**src/rtl/llpm_pipeline_pkg.sv**
```systemverilog
// Shared constants and helpers for the latency-insensitive pipeline blocks.
package llpm_pipeline_pkg;

    // Largest channel count any merge/arbiter in the pipeline library supports.
    localparam int MAX_INPUTS = 16;

    // Bits needed to encode an index in 0..n-1, never less than one bit.
    function automatic int clog2_w(input int n);
        int r;
        r = 1;
        for (int i = 1; i < 32; i++) begin
            if ((1 << i) < n) begin
                r = i + 1;
            end
        end
        return r;
    endfunction

endpackage

```
**src/rtl/li_rr_pick.sv**
```systemverilog
// Rotate-priority picker: first asserted bit of valid at or above ptr,
// wrapping from the top channel back to channel 0.
module li_rr_pick
    import llpm_pipeline_pkg::*;
#(
    parameter int NumInputs = 4,
    localparam int IdxW = clog2_w(NumInputs)
) (
    input  logic [NumInputs-1:0] valid,
    input  logic [IdxW-1:0]      ptr,
    output logic [IdxW-1:0]      winner,
    output logic                 any
);

    int idx;

    // Walk channels starting at ptr and keep the first valid one found.
    always_comb begin
        winner = '0;
        any    = 1'b0;
        idx    = 0;
        for (int k = 0; k < NumInputs; k++) begin
            idx = int'(ptr) + k;
            if (idx >= NumInputs) begin
                idx = idx - NumInputs;
            end
            if (!any && valid[idx[IdxW-1:0]]) begin
                any    = 1'b1;
                winner = idx[IdxW-1:0];
            end
        end
    end

endmodule

```
**src/rtl/li_rr_merge.sv**
```systemverilog
// Round-robin merge of NumInputs latency-insensitive channels into one,
// buffered by a 2-entry output FIFO whose head drives q directly.
// Optional feature: define LLPM_MERGE_IDX_EN to add a q_idx output that
// reports the source channel of the head token.
module li_rr_merge
    import llpm_pipeline_pkg::*;
#(
    parameter string Name      = "",
    parameter int    Width     = 8,
    parameter int    NumInputs = 4,
    localparam int   IdxW      = clog2_w(NumInputs)
) (
    input  logic                       clk,
    input  logic                       reset,
    input  logic [NumInputs*Width-1:0] d,
    input  logic [NumInputs-1:0]       d_valid,
    output logic [NumInputs-1:0]       d_bp,
    output logic [Width-1:0]           q,
    output logic                       q_valid,
    input  logic                       q_bp
`ifdef LLPM_MERGE_IDX_EN
    ,
    output logic [IdxW-1:0]            q_idx
`endif
);

    if (NumInputs < 2 || NumInputs > MAX_INPUTS) begin : g_bad_inputs
        $error("li_rr_merge %s: NumInputs=%0d outside 2..%0d", Name, NumInputs, MAX_INPUTS);
    end

    logic [1:0]       count_q, count_d;
    logic [IdxW-1:0]  ptr_q, ptr_d;
    logic [Width-1:0] head_data_q, head_data_d;
    logic [Width-1:0] tail_data_q, tail_data_d;
`ifdef LLPM_MERGE_IDX_EN
    logic [IdxW-1:0]  head_idx_q, head_idx_d;
    logic [IdxW-1:0]  tail_idx_q, tail_idx_d;
`endif

    logic [IdxW-1:0]  winner;
    logic             any;
    logic             pop;
    logic             push;
    logic [Width-1:0] new_data;

    li_rr_pick #(
        .NumInputs (NumInputs)
    ) u_pick (
        .valid  (d_valid),
        .ptr    (ptr_q),
        .winner (winner),
        .any    (any)
    );

    assign q_valid = (count_q != 2'd0);
    assign q       = head_data_q;
`ifdef LLPM_MERGE_IDX_EN
    assign q_idx   = head_idx_q;
`endif

    // Grant the picked channel only when a FIFO slot is free or the head leaves this cycle.
    always_comb begin
        pop      = q_valid && !q_bp;
        push     = !reset && any && ((count_q != 2'd2) || pop);
        new_data = d[int'(winner)*Width +: Width];
        d_bp     = '1;
        if (push) begin
            d_bp[winner] = 1'b0;
        end
    end

    // FIFO and round-robin pointer next state; a push/pop pair keeps the count and order.
    always_comb begin
        count_d     = count_q;
        ptr_d       = ptr_q;
        head_data_d = head_data_q;
        tail_data_d = tail_data_q;
`ifdef LLPM_MERGE_IDX_EN
        head_idx_d  = head_idx_q;
        tail_idx_d  = tail_idx_q;
`endif
        if (push) begin
            ptr_d = (winner == IdxW'(NumInputs - 1)) ? '0 : winner + IdxW'(1);
        end
        case ({push, pop})
            2'b10: begin
                if (count_q == 2'd0) begin
                    head_data_d = new_data;
`ifdef LLPM_MERGE_IDX_EN
                    head_idx_d  = winner;
`endif
                end else begin
                    tail_data_d = new_data;
`ifdef LLPM_MERGE_IDX_EN
                    tail_idx_d  = winner;
`endif
                end
                count_d = count_q + 2'd1;
            end
            2'b01: begin
                head_data_d = tail_data_q;
`ifdef LLPM_MERGE_IDX_EN
                head_idx_d  = tail_idx_q;
`endif
                count_d = count_q - 2'd1;
            end
            2'b11: begin
                if (count_q == 2'd1) begin
                    head_data_d = new_data;
`ifdef LLPM_MERGE_IDX_EN
                    head_idx_d  = winner;
`endif
                end else begin
                    head_data_d = tail_data_q;
                    tail_data_d = new_data;
`ifdef LLPM_MERGE_IDX_EN
                    head_idx_d  = tail_idx_q;
                    tail_idx_d  = winner;
`endif
                end
            end
            default: begin
            end
        endcase
    end

    // State registers; reset drops any buffered tokens and rewinds the pointer.
    always_ff @(posedge clk) begin
        if (reset) begin
            count_q     <= 2'd0;
            ptr_q       <= '0;
            head_data_q <= '0;
            tail_data_q <= '0;
`ifdef LLPM_MERGE_IDX_EN
            head_idx_q  <= '0;
            tail_idx_q  <= '0;
`endif
        end else begin
            count_q     <= count_d;
            ptr_q       <= ptr_d;
            head_data_q <= head_data_d;
            tail_data_q <= tail_data_d;
`ifdef LLPM_MERGE_IDX_EN
            head_idx_q  <= head_idx_d;
            tail_idx_q  <= tail_idx_d;
`endif
        end
    end

endmodule
```
**config.mk**
```make
export PLATFORM = asap7
export DESIGN_NAME = li_rr_merge
export DESIGN_NICKNAME = d
export VERILOG_FILES = /design/src/rtl/llpm_pipeline_pkg.sv /design/src/rtl/li_rr_pick.sv /design/src/rtl/li_rr_merge.sv
export SDC_FILE = /design/constraint.sdc
export NUM_CORES = 1
export LEC_CHECK = 0
export BUFFER_PORTS_ARGS = -buffer_cell BUFx4_ASAP7_75t_R
export CAP_MARGIN = 10
export CORE_MARGIN = 1.5
export CORE_UTILIZATION = 25
export CORNER = BC
export CTS_CLUSTER_DIAMETER = 50
export CTS_CLUSTER_SIZE = 28
export DETAILED_ROUTE_END_ITERATION = 8
export GPL_TIMING_DRIVEN = 0
export PLACE_DENSITY_LB_ADDON = 0.1
export SLEW_MARGIN = 0
export SYNTH_ARGS = -nofsm -noshare
export SYNTH_HDL_FRONTEND = slang
export SYNTH_SLANG_ARGS = --single-unit
```
**constraint.sdc**
```tcl
# times in ps, capacitances in fF
create_clock -name clk -period 600 [get_ports clk]
set_input_delay 90 -clock clk [delete_from_list [all_inputs] [get_ports clk]]
set_output_delay 90 -clock clk [all_outputs]
set_load 5 [all_outputs]
```
**asap7_excerpts/config.mk**
```make
# Some lines of asap7/config.mk
# The design's config.mk overrides what is set with ?=.
export DONT_USE_CELLS          = *x1p*_ASAP7* *xp*_ASAP7*
export DONT_USE_CELLS          += SDF* ICG*
export IO_PLACER_H             ?= M4
export IO_PLACER_V             ?= M5
export PLACE_DENSITY ?= 0.60
export MIN_ROUTING_LAYER       ?= M2
export MIN_CLK_ROUTING_LAYER   ?= M4
export MAX_ROUTING_LAYER       ?= M7
```
**asap7_excerpts/tech.lef**
```lef
# Some lines of asap7/lef/asap7_tech_1x_201209.lef
LAYER M1
  TYPE ROUTING ;
  DIRECTION VERTICAL ;
  PITCH 0.036 ;
  WIDTH 0.018 ;
END M1
LAYER M2
  TYPE ROUTING ;
  DIRECTION HORIZONTAL ;
  WIDTH 0.018 ;
  PITCH 0.045 0.036 ;
END M2
LAYER M3
  TYPE ROUTING ;
  DIRECTION VERTICAL ;
  PITCH 0.036 ;
  WIDTH 0.018 ;
END M3
LAYER M4
  TYPE ROUTING ;
  DIRECTION HORIZONTAL ;
  PITCH 0.048 ;
  WIDTH 0.024 ;
END M4
LAYER M5
  TYPE ROUTING ;
  DIRECTION VERTICAL ;
  PITCH 0.048 ;
  WIDTH 0.024 ;
END M5
LAYER M6
  TYPE ROUTING ;
  DIRECTION HORIZONTAL ;
  PITCH 0.064 ;
  WIDTH 0.032 ;
END M6
LAYER M7
  TYPE ROUTING ;
  DIRECTION VERTICAL ;
  PITCH 0.064 ;
  WIDTH 0.032 ;
  TYPE ROUTING ;
  DIRECTION VERTICAL ;
END M7
# Some lines of asap7/lef/asap7sc7p5t_28_R_1x_220121a.lef
SITE asap7sc7p5t
  CLASS CORE ;
  SIZE 0.054 BY 0.270 ;
END asap7sc7p5t
```
**asap7_excerpts/setRC.tcl**
```tcl
# Some lines of asap7/setRC.tcl
# Resistance in kohm and capacitance in fF, per um of wire. Final timing uses extracted values instead.
set_layer_rc -layer M2 -resistance 4.62311E-02 -capacitance 1.84542E-01
set_layer_rc -layer M3 -resistance 3.63251E-02 -capacitance 1.53955E-01
set_layer_rc -layer M4 -resistance 2.03083E-02 -capacitance 1.89434E-01
set_layer_rc -layer M5 -resistance 1.93005E-02 -capacitance 1.71593E-01
set_layer_rc -layer M6 -resistance 1.18619E-02 -capacitance 1.76146E-01
set_layer_rc -layer M7 -resistance 1.25311E-02 -capacitance 1.47030E-01
set_wire_rc -signal -resistance 3.23151E-02 -capacitance 1.73323E-01
set_wire_rc -clock -resistance 5.13971E-02 -capacitance 1.44549E-01
```
**asap7_excerpts/cells.lib**
```liberty
/* Excerpt of the cell library that the flow read, with its values unchanged. It holds, for a
   selection of cell families, the type with the most instances after synthesis of run 1. Some cells
   of the worst setup path after synthesis of run 1 are included. Delay tables are given for some
   arcs of that path, cut to the rows and columns near its slews and loads. Of an arc's conditions,
   only those that set its delay on the path are kept. Units and nominal conditions, the same in
   each file, are given once. Everything else is left out. */
/* asap7/lib/NLDM/asap7sc7p5t_AO_RVT_FF_nldm_211120.lib.gz */
library (asap7sc7p5t_AO_RVT_FF_nldm_211120) {
  delay_model : table_lookup;
  capacitive_load_unit (1,ff);
  leakage_power_unit : "1pW";
  time_unit : "1ps";
  voltage_unit : "1V";
  nom_temperature : 0;
  nom_voltage : 0.77;
  operating_conditions (PVT_0P77V_0C) {
    process : 1;
    temperature : 0;
    voltage : 0.77;
  }
  lu_table_template (delay_template_7x7_x1) {
    variable_1 : input_net_transition;
    variable_2 : total_output_net_capacitance;
  }
  cell (AO22x1_ASAP7_75t_R) {
    area : 0.13122;
    pin (Y) {
      direction : output;
      function : "(A1 * A2) + (B1 * B2)";
      max_capacitance : 46.08;
      timing () {
        related_pin : "B2";
        timing_sense : positive_unate;
        timing_type : combinational;
        when : "(!A1 * A2 * B1)";
        cell_fall (delay_template_7x7_x1) {
          index_1 ("20, 40, 80");
          index_2 ("0.72, 1.44, 2.88");
          values ( \
            "21.5681, 23.885, 27.8604", \
            "26.3802, 28.7921, 32.8667", \
            "33.0654, 35.5845, 39.7483" \
          );
        }
      }
    }
    pin (A1) {
      direction : input;
      capacitance : 0.415121;
      rise_capacitance : 0.415121;
      fall_capacitance : 0.414887;
    }
    pin (A2) {
      direction : input;
      capacitance : 0.451093;
      rise_capacitance : 0.445555;
      fall_capacitance : 0.451093;
    }
    pin (B1) {
      direction : input;
      capacitance : 0.439486;
      rise_capacitance : 0.439486;
      fall_capacitance : 0.434294;
    }
    pin (B2) {
      direction : input;
      capacitance : 0.466129;
      rise_capacitance : 0.466129;
      fall_capacitance : 0.465552;
    }
  }
}
/* asap7/lib/NLDM/asap7sc7p5t_INVBUF_RVT_FF_nldm_220122.lib.gz */
library (asap7sc7p5t_INVBUF_RVT_FF_nldm_211120) {
  cell (BUFx2_ASAP7_75t_R) {
    area : 0.0729;
    leakage_power () {
      value : 86.9786;
    }
    pin (Y) {
      direction : output;
      function : "A";
      max_capacitance : 92.16;
    }
    pin (A) {
      direction : input;
      capacitance : 0.577042;
      rise_capacitance : 0.577042;
      fall_capacitance : 0.576706;
    }
  }
  cell (INVx1_ASAP7_75t_R) {
    area : 0.04374;
    leakage_power () {
      value : 32.6162;
    }
    pin (Y) {
      direction : output;
      function : "!A";
      max_capacitance : 46.08;
    }
    pin (A) {
      direction : input;
      capacitance : 0.683716;
      rise_capacitance : 0.683678;
      fall_capacitance : 0.683716;
    }
  }
}
/* asap7/lib/NLDM/asap7sc7p5t_OA_RVT_FF_nldm_211120.lib.gz */
library (asap7sc7p5t_OA_RVT_FF_nldm_211120) {
  lu_table_template (delay_template_7x7_x1) {
    variable_1 : input_net_transition;
    variable_2 : total_output_net_capacitance;
  }
  cell (OA31x2_ASAP7_75t_R) {
    area : 0.2187;
    pin (Y) {
      direction : output;
      function : "(A1 * B1) + (A2 * B1) + (A3 * B1)";
      max_capacitance : 92.16;
      timing () {
        related_pin : "A3";
        timing_sense : positive_unate;
        timing_type : combinational;
        cell_fall (delay_template_7x7_x1) {
          index_1 ("10, 20, 40");
          index_2 ("2.88, 5.76");
          values ( \
            "20.3607, 24.5489", \
            "23.0957, 27.2529", \
            "27.0126, 31.3087" \
          );
        }
      }
    }
    pin (A1) {
      direction : input;
      capacitance : 0.976859;
      rise_capacitance : 0.958731;
      fall_capacitance : 0.976859;
    }
    pin (A2) {
      direction : input;
      capacitance : 0.981166;
      rise_capacitance : 0.965254;
      fall_capacitance : 0.981166;
    }
    pin (A3) {
      direction : input;
      capacitance : 1.15869;
      rise_capacitance : 1.15869;
      fall_capacitance : 1.1571;
    }
    pin (B1) {
      direction : input;
      capacitance : 0.556164;
      rise_capacitance : 0.556164;
      fall_capacitance : 0.54864;
    }
  }
}
/* asap7/lib/NLDM/asap7sc7p5t_SIMPLE_RVT_FF_nldm_211120.lib.gz */
library (asap7sc7p5t_SIMPLE_RVT_FF_nldm_250407) {
  lu_table_template (delay_template_7x7) {
    variable_1 : input_net_transition;
    variable_2 : total_output_net_capacitance;
  }
  cell (AND4x1_ASAP7_75t_R) {
    area : 0.10206;
    pin (Y) {
      direction : output;
      function : "(A * B * C * D)";
      max_capacitance : 46.08;
      timing () {
        related_pin : "B";
        timing_sense : positive_unate;
        timing_type : combinational;
        cell_rise (delay_template_7x7) {
          index_1 ("10, 20");
          index_2 ("0.72, 1.44");
          values ( \
            "21.2481, 24.134", \
            "23.2168, 26.0965" \
          );
        }
      }
    }
    pin (A) {
      direction : input;
      capacitance : 0.65759;
      rise_capacitance : 0.656388;
      fall_capacitance : 0.65759;
    }
    pin (B) {
      direction : input;
      capacitance : 0.613859;
      rise_capacitance : 0.613859;
      fall_capacitance : 0.603316;
    }
    pin (C) {
      direction : input;
      capacitance : 0.612111;
      rise_capacitance : 0.612111;
      fall_capacitance : 0.600632;
    }
    pin (D) {
      direction : input;
      capacitance : 0.630056;
      rise_capacitance : 0.630056;
      fall_capacitance : 0.617848;
    }
  }
  cell (NAND2x1_ASAP7_75t_R) {
    area : 0.08748;
    cell_leakage_power : 73.0228;
    leakage_power () {
      value : 73.0228;
    }
    pin (Y) {
      direction : output;
      function : "(!A) + (!B)";
      max_capacitance : 46.08;
    }
    pin (A) {
      direction : input;
      capacitance : 1.07898;
      rise_capacitance : 1.07898;
      fall_capacitance : 1.04531;
    }
    pin (B) {
      direction : input;
      capacitance : 1.08055;
      rise_capacitance : 1.07894;
      fall_capacitance : 1.08055;
    }
  }
  cell (NAND3x1_ASAP7_75t_R) {
    area : 0.16038;
    pin (Y) {
      direction : output;
      function : "(!A) + (!B) + (!C)";
      max_capacitance : 46.08;
      timing () {
        related_pin : "C";
        timing_sense : negative_unate;
        timing_type : combinational;
        cell_fall (delay_template_7x7) {
          index_1 ("10, 20, 40, 80");
          index_2 ("2.88, 5.76");
          values ( \
            "12.0275, 17.721", \
            "13.3538, 19.1891", \
            "15.084, 21.3858", \
            "17.1311, 24.4299" \
          );
        }
      }
    }
    pin (A) {
      direction : input;
      capacitance : 1.42068;
      rise_capacitance : 1.41627;
      fall_capacitance : 1.42068;
    }
    pin (B) {
      direction : input;
      capacitance : 1.38196;
      rise_capacitance : 1.38196;
      fall_capacitance : 1.33708;
    }
    pin (C) {
      direction : input;
      capacitance : 1.33341;
      rise_capacitance : 1.33341;
      fall_capacitance : 1.28371;
    }
  }
  cell (OR3x1_ASAP7_75t_R) {
    area : 0.08748;
    cell_leakage_power : 72.8067;
    leakage_power () {
      value : 72.8067;
    }
    pin (Y) {
      direction : output;
      function : "(A) + (B) + (C)";
      max_capacitance : 46.08;
      timing () {
        related_pin : "A";
        timing_sense : positive_unate;
        timing_type : combinational;
        cell_fall (delay_template_7x7) {
          index_1 ("10, 20, 40");
          index_2 ("0.72, 1.44, 2.88");
          values ( \
            "19.2306, 21.7854, 26.045", \
            "22.079, 24.6317, 28.8915", \
            "26.5332, 29.1725, 33.542" \
          );
        }
      }
    }
    pin (A) {
      direction : input;
      capacitance : 0.653695;
      rise_capacitance : 0.653695;
      fall_capacitance : 0.652467;
    }
    pin (B) {
      direction : input;
      capacitance : 0.613187;
      rise_capacitance : 0.60146;
      fall_capacitance : 0.613187;
    }
    pin (C) {
      direction : input;
      capacitance : 0.646268;
      rise_capacitance : 0.633163;
      fall_capacitance : 0.646268;
    }
  }
}
/* asap7/lib/NLDM/asap7sc7p5t_SEQ_RVT_FF_nldm_220123.lib */
library (asap7sc7p5t_SEQ_RVT_FF_nldm_220123) {
  lu_table_template (delay_template_7x7) {
    variable_1 : input_net_transition;
    variable_2 : total_output_net_capacitance;
  }
  cell (DFFHQNx1_ASAP7_75t_R) {
    area : 0.2916;
    pin (QN) {
      direction : output;
      function : "IQN";
      max_capacitance : 46.08;
      timing () {
        related_pin : "CLK";
        timing_sense : non_unate;
        timing_type : rising_edge;
        cell_fall (delay_template_7x7) {
          index_1 ("5, 10");
          index_2 ("0.72, 1.44, 2.88");
          values ( \
            "32.221, 35.789, 41.5655", \
            "33.746, 37.3171, 43.095" \
          );
        }
      }
    }
    pin (CLK) {
      direction : input;
      capacitance : 0.52201;
      rise_capacitance : 0.517449;
      fall_capacitance : 0.52201;
    }
    pin (D) {
      direction : input;
      capacitance : 0.62135;
      rise_capacitance : 0.62135;
      fall_capacitance : 0.619256;
    }
    ff (IQN,IQNN) {
      clocked_on : "CLK";
      next_state : "!D";
    }
  }
}
```
# == The excerpt's cells in the synthesized netlist of run 1 ==
# synth_cells_by_type
cell,count,total_area_um2
NAND2x1,104,9.098
OR3x1,100,8.748
INVx1,89,3.893
BUFx2,85,6.196
DFFHQNx1,50,14.580
AND4x1,35,3.572
NAND3x1,14,2.245
OA31x2,9,1.968
AO22x1,5,0.656
other types (38),870,100.296
total,1361,151.253

# == Worst setup path after synthesis of run 1, arc by arc ==
# Ideal clock, no wire load.
# synth_launch
path_type,register to output
launch_clock_arrival_ps,0.0
# synth_path_arcs
cell,arc,edge_in_out,input_slew_ps,load_fF,cell_delay_ps
DFFHQNx1,CLK -> QN,rise -> fall,0.0,1.33,33.7
BUFx6f,A -> Y,fall -> fall,16.7,5.61,17.0
OR5x1,D -> Y,fall -> fall,8.4,0.69,31.5
BUFx3,A -> Y,fall -> fall,11.2,5.56,18.3
OR3x1,A -> Y,fall -> fall,12.5,1.33,22.1
BUFx6f,A -> Y,fall -> fall,11.8,6.08,15.7
OR3x1,B -> Y,fall -> fall,8.6,3.31,27.9
AO22x1,B2 -> Y,fall -> fall,21.1,1.03,22.8
OR5x1,C -> Y,fall -> fall,9.7,1.80,35.1
OA31x2,A3 -> Y,fall -> fall,17.2,2.98,22.5
BUFx3,A -> Y,fall -> fall,13.6,7.74,20.9
BUFx3,A -> Y,fall -> fall,16.0,7.50,21.4
AO32x1,A2 -> Y,fall -> fall,15.7,0.49,21.9
AO221x1,A2 -> Y,fall -> fall,7.7,1.06,22.9
AOI211x1,C -> Y,fall -> rise,10.6,6.95,34.0
AND5x1,C -> Y,rise -> rise,65.4,0.61,35.5
AND4x1,B -> Y,rise -> rise,12.7,0.58,21.2
BUFx2,A -> Y,rise -> rise,9.6,6.05,21.0
NAND3x1,C -> Y,rise -> fall,20.8,5.00,17.7
# synth_capture
t_arrival_ps,463.2
required_time_ps,510.0
path_slack_ps,46.8

==> results.cfg, run 1 <==
[status]
outcome = complete, but fails checks
violations = negative setup slack

[logic_synthesis]
synthCells = 1361
syn_avg_cell_area_sq_um = 0.1111
synthArstFlopShare_pct = 0
ys.flop_type = DFFHQNx1
ys_seq_area_share_pct = 9.639
syn-num-nets = 1400
ys_warn_count = 1
ys_ff_latch = 50
synthDistinctLibCells = 47
synth_area_sq_um = 151.3

[power]
power.internal_uw = 1241
swShare_pct = 50.86
total_power_uw = 2525
leakage_uw = 0.1257
power_frac_clock_pct = 3.7
power.density_nw_per_um2 = 14890
vdd_ir_drop_max_mv = 2.747
p_switching_uw = 1284
power_frac_seq_pct = 9.5
p_comb_share_pct = 86.8

[layout]
nets = 1498
antenna_cells = 0
areaGrowthSynthToFinish_pct = 12.13
final_common_cell = NAND2x1
layout-drive-gt1-share_pct = 42.05
regArea_sq_um = 14.61
multi_input_area_sq_um = 125.2
fillers = 2895
final_cell_mix = NAND2x1 (103), OR3x1 (95), INVx1 (89)

[worst_setup_path]
critPathKind = reg2out
critPathArrivalTime_ps = 531
r2r_slack_ps = 55
required_ps = 510
crit_fanout = 10
cp-end-kind = primary output
cp-start-kind = flop

[route]
drc_errors = 0
dr.pass1.iters = 4
routed_wl_mm = 5.810
avgRoutedWirePerCell_um = 3.543
dr_total_vias = 14250
first_iter_violations = 269
drtAntennaViolNets = 0
vias_per_cell = 8.688

[clock_network]
cts-htree-levels = 2
cts_tree = built
path_clk_slew_ps = 18
clkSinkCount = 50
clockRootBuffer = BUFx8
cts_buffers = 5
clk_latency_ps = 41
cts_hold_buf = 0
clockBufferDepth = 2

[floorplan]
fp.dieW_um = 27.60
fp-row-count = 90
fp.coreArea_sq_um = 597.1
num_io_pins = 52
die-area_sq_um = 761.5
start_util_pct = 25.33
die_y_um = 27.60

[place]
gp_congestion = 0.6032
dpl.hpwl_mm = 4.824
portBuffers = 51

[timing]
slew_headroom_pct = 74.57
setup-violations-final = 4
hold_violations = 0
drv_slew = 0
period_minus_slack_ps = 621.4
fin_ws_ps = -21.43
holdWs_ps = 40.26
rsz0062_at_grt = yes
post-route-period-util_pct = 103.6
worst_pin_slew_ps = 81.39
clock_skew_ps = 4.185
fmax_ghz = 1.609

[grt]
grt.total_usage_pct = 8.775
grt-ovfl-total = 0
grt_pass1_wl_mm = 8.034
grt_start_max_net_pins = 17
grt_pass1_vias = 12120

[min_path]
worstHoldPathType = reg2reg

[run]
cap_viol_max_count = 0
synth_stat cells (5+ instances only):
cell / instances / area [sq um]
AOI21x1: 28 / 3.266
OAI21x1: 63 / 7.348
XNOR2x2: 77 / 12.35
AND3x1: 66 / 5.774
NOR2x1: 55 / 4.811
BUFx2: 85 / 6.197
OA211x2: 58 / 6.765
AOI22x1: 10 / 1.458
INVx1: 89 / 3.893
AO22x1: 5 / 0.6561
XOR2x2: 17 / 2.726
AND5x1: 18 / 2.100
AOI211x1: 23 / 4.024
AO21x1: 78 / 6.823
BUFx3: 21 / 1.837
OR2x2: 52 / 4.549
BUFx6f: 7 / 1.021
AO221x1: 10 / 1.458
NAND2x1: 104 / 9.098
AND4x1: 35 / 3.572
AO31x2: 13 / 3.033
OA31x2: 9 / 1.968
OR4x1: 59 / 6.022
OA21x2: 44 / 4.491
AO32x1: 23 / 2.683
DFFHQNx1: 50 / 14.58
NAND3x1: 14 / 2.245
AND2x2: 81 / 7.086
OR5x1: 17 / 1.983
NOR3x1: 22 / 3.528
OR3x1: 100 / 8.748
final timing paths:
check,start,to,cells after the start
max reg2reg,ptr_q[3]$_SDFFE_PP0P_,ptr_q[30]$_SDFFE_PP0P_,19
min,q[1]$_SDFFE_PP0P_,q[1]$_SDFFE_PP0P_,1
min reg2reg,q[1]$_SDFFE_PP0P_,q[1]$_SDFFE_PP0P_,1
max,ptr_q[5]$_SDFFE_PP0P_,d_bp[2],16
layer usage:
layer	global-route usage, %	wire, um	vias up
M1	-	-	5179
M2	21.80	2547	8241
M3	17.98	2794	768
M4	1.530	367	61
M5	0.9079	101	0
M6	0	0	0
M7	0	0	-
registers in the layout, indices dropped and copies added (netlist names):
signal	flops
count_q	2
tail_data_q	8
ptr_q	32
q	8
through the flow:
| step | utilization (%) | setup WS, ps | cells | area (sq um) | TNS [ps] |
|---|---|---|---|---|---|
| after detailed placement | 27.08 | -51.25 | 1592 | 161.7 | -198.4 |
| final | 28.41 | -21.43 | 1640 | 169.6 | -75.06 |
| after global placement | 27.08 | -55.13 | 1592 | 161.7 | -213.5 |
| after floorplan | - | 46.82 | 1361 | 151.3 | 0 |
| after CTS | 28.39 | -15.80 | 1639 | 169.5 | -53.17 |
| after global routing | 28.41 | -31.29 | 1640 | 169.6 | -115.3 |
final cells by class:
type,instances,area share [%]
multi-input combinational,1109,73.85
sequential,50,8.614
tap,180,3.095
clock inverter,2,0.2321
timing repair buffer,93,5.425
buffer,111,5.906
clock buffer,6,0.5846
inverter,89,2.295
kinds of logic after synthesis:
family | share of synthesized area (%)
AND/OR/NAND/NOR | 40.07
AO/OA/AOI/OAI | 31.53
buffers and inverters | 8.560
XOR/XNOR | 10.20
flip-flops | 9.639
worst max-delay path: stages (launching register included):
cell and delay, ps:
DFFHQNx2 52, BUFx2 34, AND5x2 39, NAND2x1 19, OA31x2 33, BUFx2 31, AND4x1 38, AND3x1 24
XNOR2x2 26, AOI221x1 13, OA211x2 25, AND3x2 30, AND5x1 34, AND4x2 32, BUFx6f 17, NAND3x1 9
BUFx6f 17
power by group through the flow:
stage | registers, uW | clock network [uW] | logic (uW)
after floorplan | 240 | 0 | 1790
after global placement | 248 | 0 | 2120
after detailed placement | 247 | 0 | 2110
after CTS | 241 | 94.7 | 2180
after global routing | 244 | 98.3 | 2270
final | 240 | 93.1 | 2190
repair_timing:
action / in CTS / in global routing
gates cloned: 2 / 0
gates resized for setup: 79 / 1
setup endpoints to repair: 4 / 4
pin swaps: 34 / 3
setup buffers: 39 / 1
Power figures use the tool's default switching activity.
==> run 2, diff against run 1 <==
--- a/config.mk
+++ b/config.mk
@@ -14,7 +14,7 @@
 export CTS_CLUSTER_SIZE = 28
 export DETAILED_ROUTE_END_ITERATION = 8
 export GPL_TIMING_DRIVEN = 0
-export PLACE_DENSITY_LB_ADDON = 0.1
+export PLACE_DENSITY = 0.4
 export SLEW_MARGIN = 0
 export SYNTH_ARGS = -nofsm -noshare
 export SYNTH_HDL_FRONTEND = slang
==> run 2 against run 1 <==
Compared with the run above: hold slack improved by 0.37 ps; power up 2.6%; the run still ends with negative setup slack unresolved; critical path depth rose by 3; critical endpoint unchanged; largest cell class unchanged; combinational power up 3%; highest routed layer unchanged.
==> results.cfg, run 2 (synthesis results as in run 1) <==
[timing]
clock_skew_ps = 3.682
holdWs_ps = 40.63
rsz0062_at_grt = yes
setup-violations-final = 4
post-route-period-util_pct = 103.2
slew_headroom_pct = 74.88
hold_violations = 0
drv_slew = 0
fmax_ghz = 1.615
worst_pin_slew_ps = 80.39
fin_ws_ps = -19.13
period_minus_slack_ps = 619.1

[clock_network]
cts_tree = built
cts-htree-levels = 2
cts_buffers = 5
path_clk_slew_ps = 17
clockRootBuffer = BUFx8
clk_latency_ps = 40
clockBufferDepth = 2
clkSinkCount = 50

[worst_setup_path]
cp_slowest_cell = DFFHQNx1
critPathTopFamily = simple AND/OR/NAND/NOR gates
reg2reg_depth = 18
crit_chain = BUFx6f > OR5x1 > BUFx6f > OR3x1 > BUFx6f > OR4x1 > BUFx3 > XNOR2x2 > AND4x2 > AND3x4 > OR5x1 > AND5x2 > AND3x1 > AND4x1 > AND4x1 > AND4x2 > BUFx6f > NAND3x1 > BUFx6f
slowest_delay_ps = 39
path_buf_inv = 6
critPathKind = reg2out
crit_fanout = 7
cp-end-kind = primary output
critPathArrivalTime_ps = 529
r2r-start = ptr_q[3]$_SDFFE_PP0P_
r2r_slack_ps = 55
critPathMostFrequentCell = BUFx6f
cp-start-kind = flop
r2r-end = ptr_q[30]$_SDFFE_PP0P_
required_ps = 510

[power]
power.density_nw_per_um2 = 14960
leakage_uw = 0.1308
vdd_ir_drop_max_mv = 3.180

[route]
first_iter_violations = 324
avgRoutedWirePerCell_um = 3.460
dr_total_vias = 14420
routed_wl_mm = 5.772
drtAntennaViolNets = 0
dr.pass1.iters = 4
vias_per_cell = 8.643
drc_errors = 0

[run]
cap_viol_max_count = 0

[floorplan]
num_io_pins = 52
die-area_sq_um = 761.5
start_util_pct = 25.33
die_y_um = 27.60
fp-row-count = 90
fp.coreArea_sq_um = 597.1
fp.dieW_um = 27.60

[layout]
final_common_cell = NAND2x1
nets = 1526
multi_input_area_sq_um = 126.1
fillers = 2954
layout-drive-gt1-share_pct = 43.75
final_cell_mix = NAND2x1 (103), OR3x1 (94), INVx1 (89)
design_area_sq_um = 173.2
largest_reg_flops = 32
regArea_sq_um = 14.61
final_util_pct = 29.01
top_register = ptr_q
antenna_cells = 0
areaGrowthSynthToFinish_pct = 14.52

[grt]
grt_pass1_vias = 12300
grt_start_max_net_pins = 17
grt-ovfl-total = 0
grt_pass1_wl_mm = 8.052
grt.total_usage_pct = 8.755

[min_path]
hp-start = q[6]$_SDFFE_PP0P_
whs_path_depth = 1
worstHoldPathType = reg2reg
hold_end = q[6]$_SDFFE_PP0P_

[place]
place_ws_ps = -49.89
portBuffers = 51
placed_area_sq_um = 161.7
dpl.hpwl_mm = 4.713
gp_congestion = 0.6106

[status]
outcome = complete, but fails checks
violations = negative setup slack
[run 2: cell types whose count changed in the layout (fill, tap and decap cells not counted), moves of 2 or more]
cell	before	now
BUFx3	55	82
BUFx2	73	69
AND3x4	2	5
BUFx6f	26	29
AND3x2	3	1
AND5x1	16	14
AND5x2	3	5
[run 2: worst max path at each step]
stage               to  cells after the start                  start  slack (ps)
6_report       d_bp[2]                     19  ptr_q[3]$_SDFFE_PP0P_         -19
5_1_grt        d_bp[2]                     19  ptr_q[3]$_SDFFE_PP0P_         -27
4_1_cts        d_bp[2]                     20  ptr_q[3]$_SDFFE_PP0P_         -16
3_5_place_dp   d_bp[2]                     18  ptr_q[2]$_SDFFE_PP0P_         -50
3_3_place_gp   d_bp[2]                     18  ptr_q[2]$_SDFFE_PP0P_         -53
2_1_floorplan  d_bp[0]                     18  ptr_q[3]$_SDFFE_PP0P_          47
[run 2: worst reg2reg max path, stage by stage (launching register included)]
cell and delay (ps):
DFFHQNx1 39, BUFx6f 17, OR5x1 36, BUFx6f 15, OR3x1 30, BUFx2 23
OR4x1 34, XNOR2x2 35, AO32x1 35, OA21x2 20, AOI221x1 15, AO221x1 26
BUFx3 15, BUFx3 16, OR4x1 37, OR4x1 44, NOR3x1 41, AND5x1 39
AO211x2 19
[run 2: repair_timing]
item	in CTS	in global routing
hold buffers	0	0
setup buffers	58	10
gates resized for setup	88	12
pin swaps	42	24
gates cloned	4	0
endpoints found under the setup margin	4	4
[run 2: through the flow]
step           std cells  total power, uW  setup TNS [ps]
2_1_floorplan       1361             2028               0
3_3_place_gp        1592             2359          -204.8
3_5_place_dp        1592             2353          -191.9
4_1_cts             1660             2537          -56.69
5_1_grt             1668             2678          -98.39
6_report            1668             2591          -65.40
[run 2: layout make-up]
| class | count | area share [%] |
|---|---|---|
| Sequential cell | 50 | 8.434 |
| Clock inverter | 2 | 0.2273 |
| Inverter | 89 | 2.247 |
| Buffer | 110 | 5.817 |
| Multi-Input combinational cell | 1109 | 72.82 |
| Clock buffer | 6 | 0.5724 |
| Tap cell | 180 | 3.030 |
| Timing Repair Buffer | 122 | 6.852 |
[run 2: power by group]
| part | internal, uW | switching [uW] | total, uW |
|---|---|---|---|
| Clock | 44.5 | 49.0 | 93.5 |
| Sequential | 205 | 35.2 | 241 |
| Combinational | 1040 | 1210 | 2260 |
[run 2: routing by layer]
metal | up-vias | global-route usage, % | wire (um)
M4 | 73 | 1.636 | 436
M5 | 0 | 1.017 | 109
M2 | 8244 | 21.99 | 2488
M7 | - | 0 | 0
M1 | 5235 | - | -
M6 | 0 | 0 | 0
M3 | 864 | 17.57 | 2738
==> run 3, diff against run 2 <==
--- a/config.mk
+++ b/config.mk
@@ -7,13 +7,14 @@
 export LEC_CHECK = 0
 export BUFFER_PORTS_ARGS = -buffer_cell BUFx4_ASAP7_75t_R
 export CAP_MARGIN = 10
+export CORE_ASPECT_RATIO = 0.7
 export CORE_MARGIN = 1.5
 export CORE_UTILIZATION = 25
 export CORNER = BC
 export CTS_CLUSTER_DIAMETER = 50
 export CTS_CLUSTER_SIZE = 28
 export DETAILED_ROUTE_END_ITERATION = 8
-export GPL_TIMING_DRIVEN = 0
+export GPL_TIMING_DRIVEN = 1
 export PLACE_DENSITY = 0.4
 export SLEW_MARGIN = 0
 export SYNTH_ARGS = -nofsm -noshare
==> run 3 against run 2 <==
Compared with the run above: the run now ends clean; clock power rose by 5.9%; maximum frequency rose by 4.2%; setup slack improved by 25 ps; largest power group unchanged.
==> results.cfg, run 3 (synthesis results as in run 1) <==
[timing]
clock_skew_ps = 6.788
setup-violations-final = 0
rsz0062_at_grt = yes
hold_violations = 0
fmax_ghz = 1.683
worst_pin_slew_ps = 234.4
period_minus_slack_ps = 594.2
setup-tns-final_ps = 0
slew_headroom_pct = 26.76
drv_slew = 0
post-route-period-util_pct = 99.04

[worst_setup_path]
crit_fanout = 7
critPathArrivalTime_ps = 504
slowest_delay_ps = 49
critPathTopFamily = simple AND/OR/NAND/NOR gates
critPathKind = reg2out
critPathMostFrequentCell = BUFx3
required_ps = 510
cp_slowest_cell = DFFHQNx1
path_buf_inv = 4
cp-end-kind = primary output
crit_chain = BUFx3 > OR4x2 > OR3x2 > BUFx3 > OR2x2 > AOI22x1 > AND5x2 > AND3x4 > BUFx3 > OR3x1 > AND5x2 > AND3x1 > AND4x1 > AND4x1 > AND4x2 > NAND3x1 > BUFx6f
cp-start-kind = flop

[place]
portBuffers = 51
dpl.hpwl_mm = 4.845
gp_congestion = 0.6525
post-place-cells = 1577

[power]
p_switching_uw = 1344
power_frac_seq_pct = 9.6
leakage_uw = 0.1296
power.internal_uw = 1318
power.density_nw_per_um2 = 15480
power_frac_clock_pct = 3.7
vdd_ir_drop_max_mv = 4.202
p_comb_share_pct = 86.7
swShare_pct = 50.47

[min_path]
worstHoldPathType = reg2reg

[layout]
regArea_sq_um = 14.71
antenna_cells = 0
multi_input_area_sq_um = 126.4
layout-drive-gt1-share_pct = 43.66
fin_cells = 1656
top_register = ptr_q
fillers = 2868
areaGrowthSynthToFinish_pct = 13.73
largest_reg_flops = 32
final_common_cell = BUFx3
nets = 1506
final_cell_mix = BUFx3 (140), NAND2x1 (104), OR3x1 (90)

[clock_network]
cts_tree = built
path_clk_slew_ps = 24
cts_buffers = 5
clk_latency_ps = 45
cts-htree-levels = 2
clkSinkCount = 50
clockRootBuffer = BUFx8
cts_hold_buf = 0
clockBufferDepth = 2

[route]
avgRoutedWirePerCell_um = 3.652
wl_m3_mm = 2.160
routed_wl_mm = 6.048
dr_total_vias = 14670
drt-m2-wl_mm = 2.798
first_iter_violations = 383
vias_per_cell = 8.860
drtAntennaViolNets = 0
drc_errors = 0
wl_m4_um = 982
dr.pass1.iters = 4

[grt]
grt-ovfl-total = 0
grt.total_usage_pct = 8.937
grt_pass1_vias = 11720
grt_start_max_net_pins = 39
grt_pass1_wl_mm = 8.166

[floorplan]
fp.dieW_um = 32.40
num_io_pins = 52
fp-row-count = 75
start_util_pct = 25.43
die_y_um = 23.58
fp.coreArea_sq_um = 594.9
die-area_sq_um = 763.9

[status]
outcome = completed

[run]
cap_viol_max_count = 0
==> run 3: through the flow <==
step | setup slack, ps | util [%] | hold slack, ps | area (sq um) | power (uW)
after floorplan | 46.82 | - | 39.04 | 151.3 | 2028
final | 5.761 | 28.92 | 40.57 | 172.0 | 2662
after CTS | 0.3487 | 28.08 | 40.83 | 167.1 | 2560
after global placement | 14.27 | 27.09 | 40.23 | 161.2 | 2402
after detailed placement | 15.38 | 27.09 | 40.36 | 161.2 | 2389
after global routing | -2.161 | 28.92 | 41.74 | 172.0 | 2747
==> run 3: layout make-up <==
cell class	count	share of cell area, %
clock buffer	5	0.5086
tap	188	3.187
timing repair buffer	207	11.55
clock inverter	3	0.4323
sequential	50	8.552
multi-input combinational	1114	73.50
inverter	89	2.263
==> run 3: repair_timing <==
action,4_1_cts,5_1_grt
setup buffers,31,35
pin swaps,26,43
resized for setup,45,32
endpoints found under the setup margin,4,4
gates cloned,1,4
hold endpoints to repair,0,0
==> run 3: final timing paths <==
path                              start                      to  slack (ps)  cells past startpoint
hold / removal        q[0]$_SDFFE_PP0P_       q[0]$_SDFFE_PP0P_          41                      1
setup / recovery  ptr_q[6]$_SDFFE_PP0P_                 d_bp[2]           6                     17
hold reg to reg       q[0]$_SDFFE_PP0P_       q[0]$_SDFFE_PP0P_          41                      1
setup reg to reg  ptr_q[1]$_SDFFE_PP0P_  ptr_q[29]$_SDFFE_PP0P_          60                     16
==> run 3: power by group through the flow <==
| stage | sequential [uW] | clock (uW) | combinational, uW |
|---|---|---|---|
| 2_1_floorplan | 240 | 0 | 1790 |
| 3_3_place_gp | 259 | 0 | 2140 |
| 3_5_place_dp | 258 | 0 | 2130 |
| 4_1_cts | 255 | 101 | 2200 |
| 5_1_grt | 258 | 106 | 2380 |
| 6_report | 256 | 99.0 | 2310 |
==> run 3: metal layers <==
| layer | GRT usage, % | share of wire (%) | vias up |
|---|---|---|---|
| M7 | 0 | 0 | - |
| M6 | 0 | 0.050 | 0 |
| M5 | 1.027 | 1.7 | 2 |
| M4 | 5.561 | 16 | 67 |
| M3 | 12.65 | 36 | 1130 |
| M2 | 25.25 | 46 | 8269 |
| M1 | - | - | 5204 |
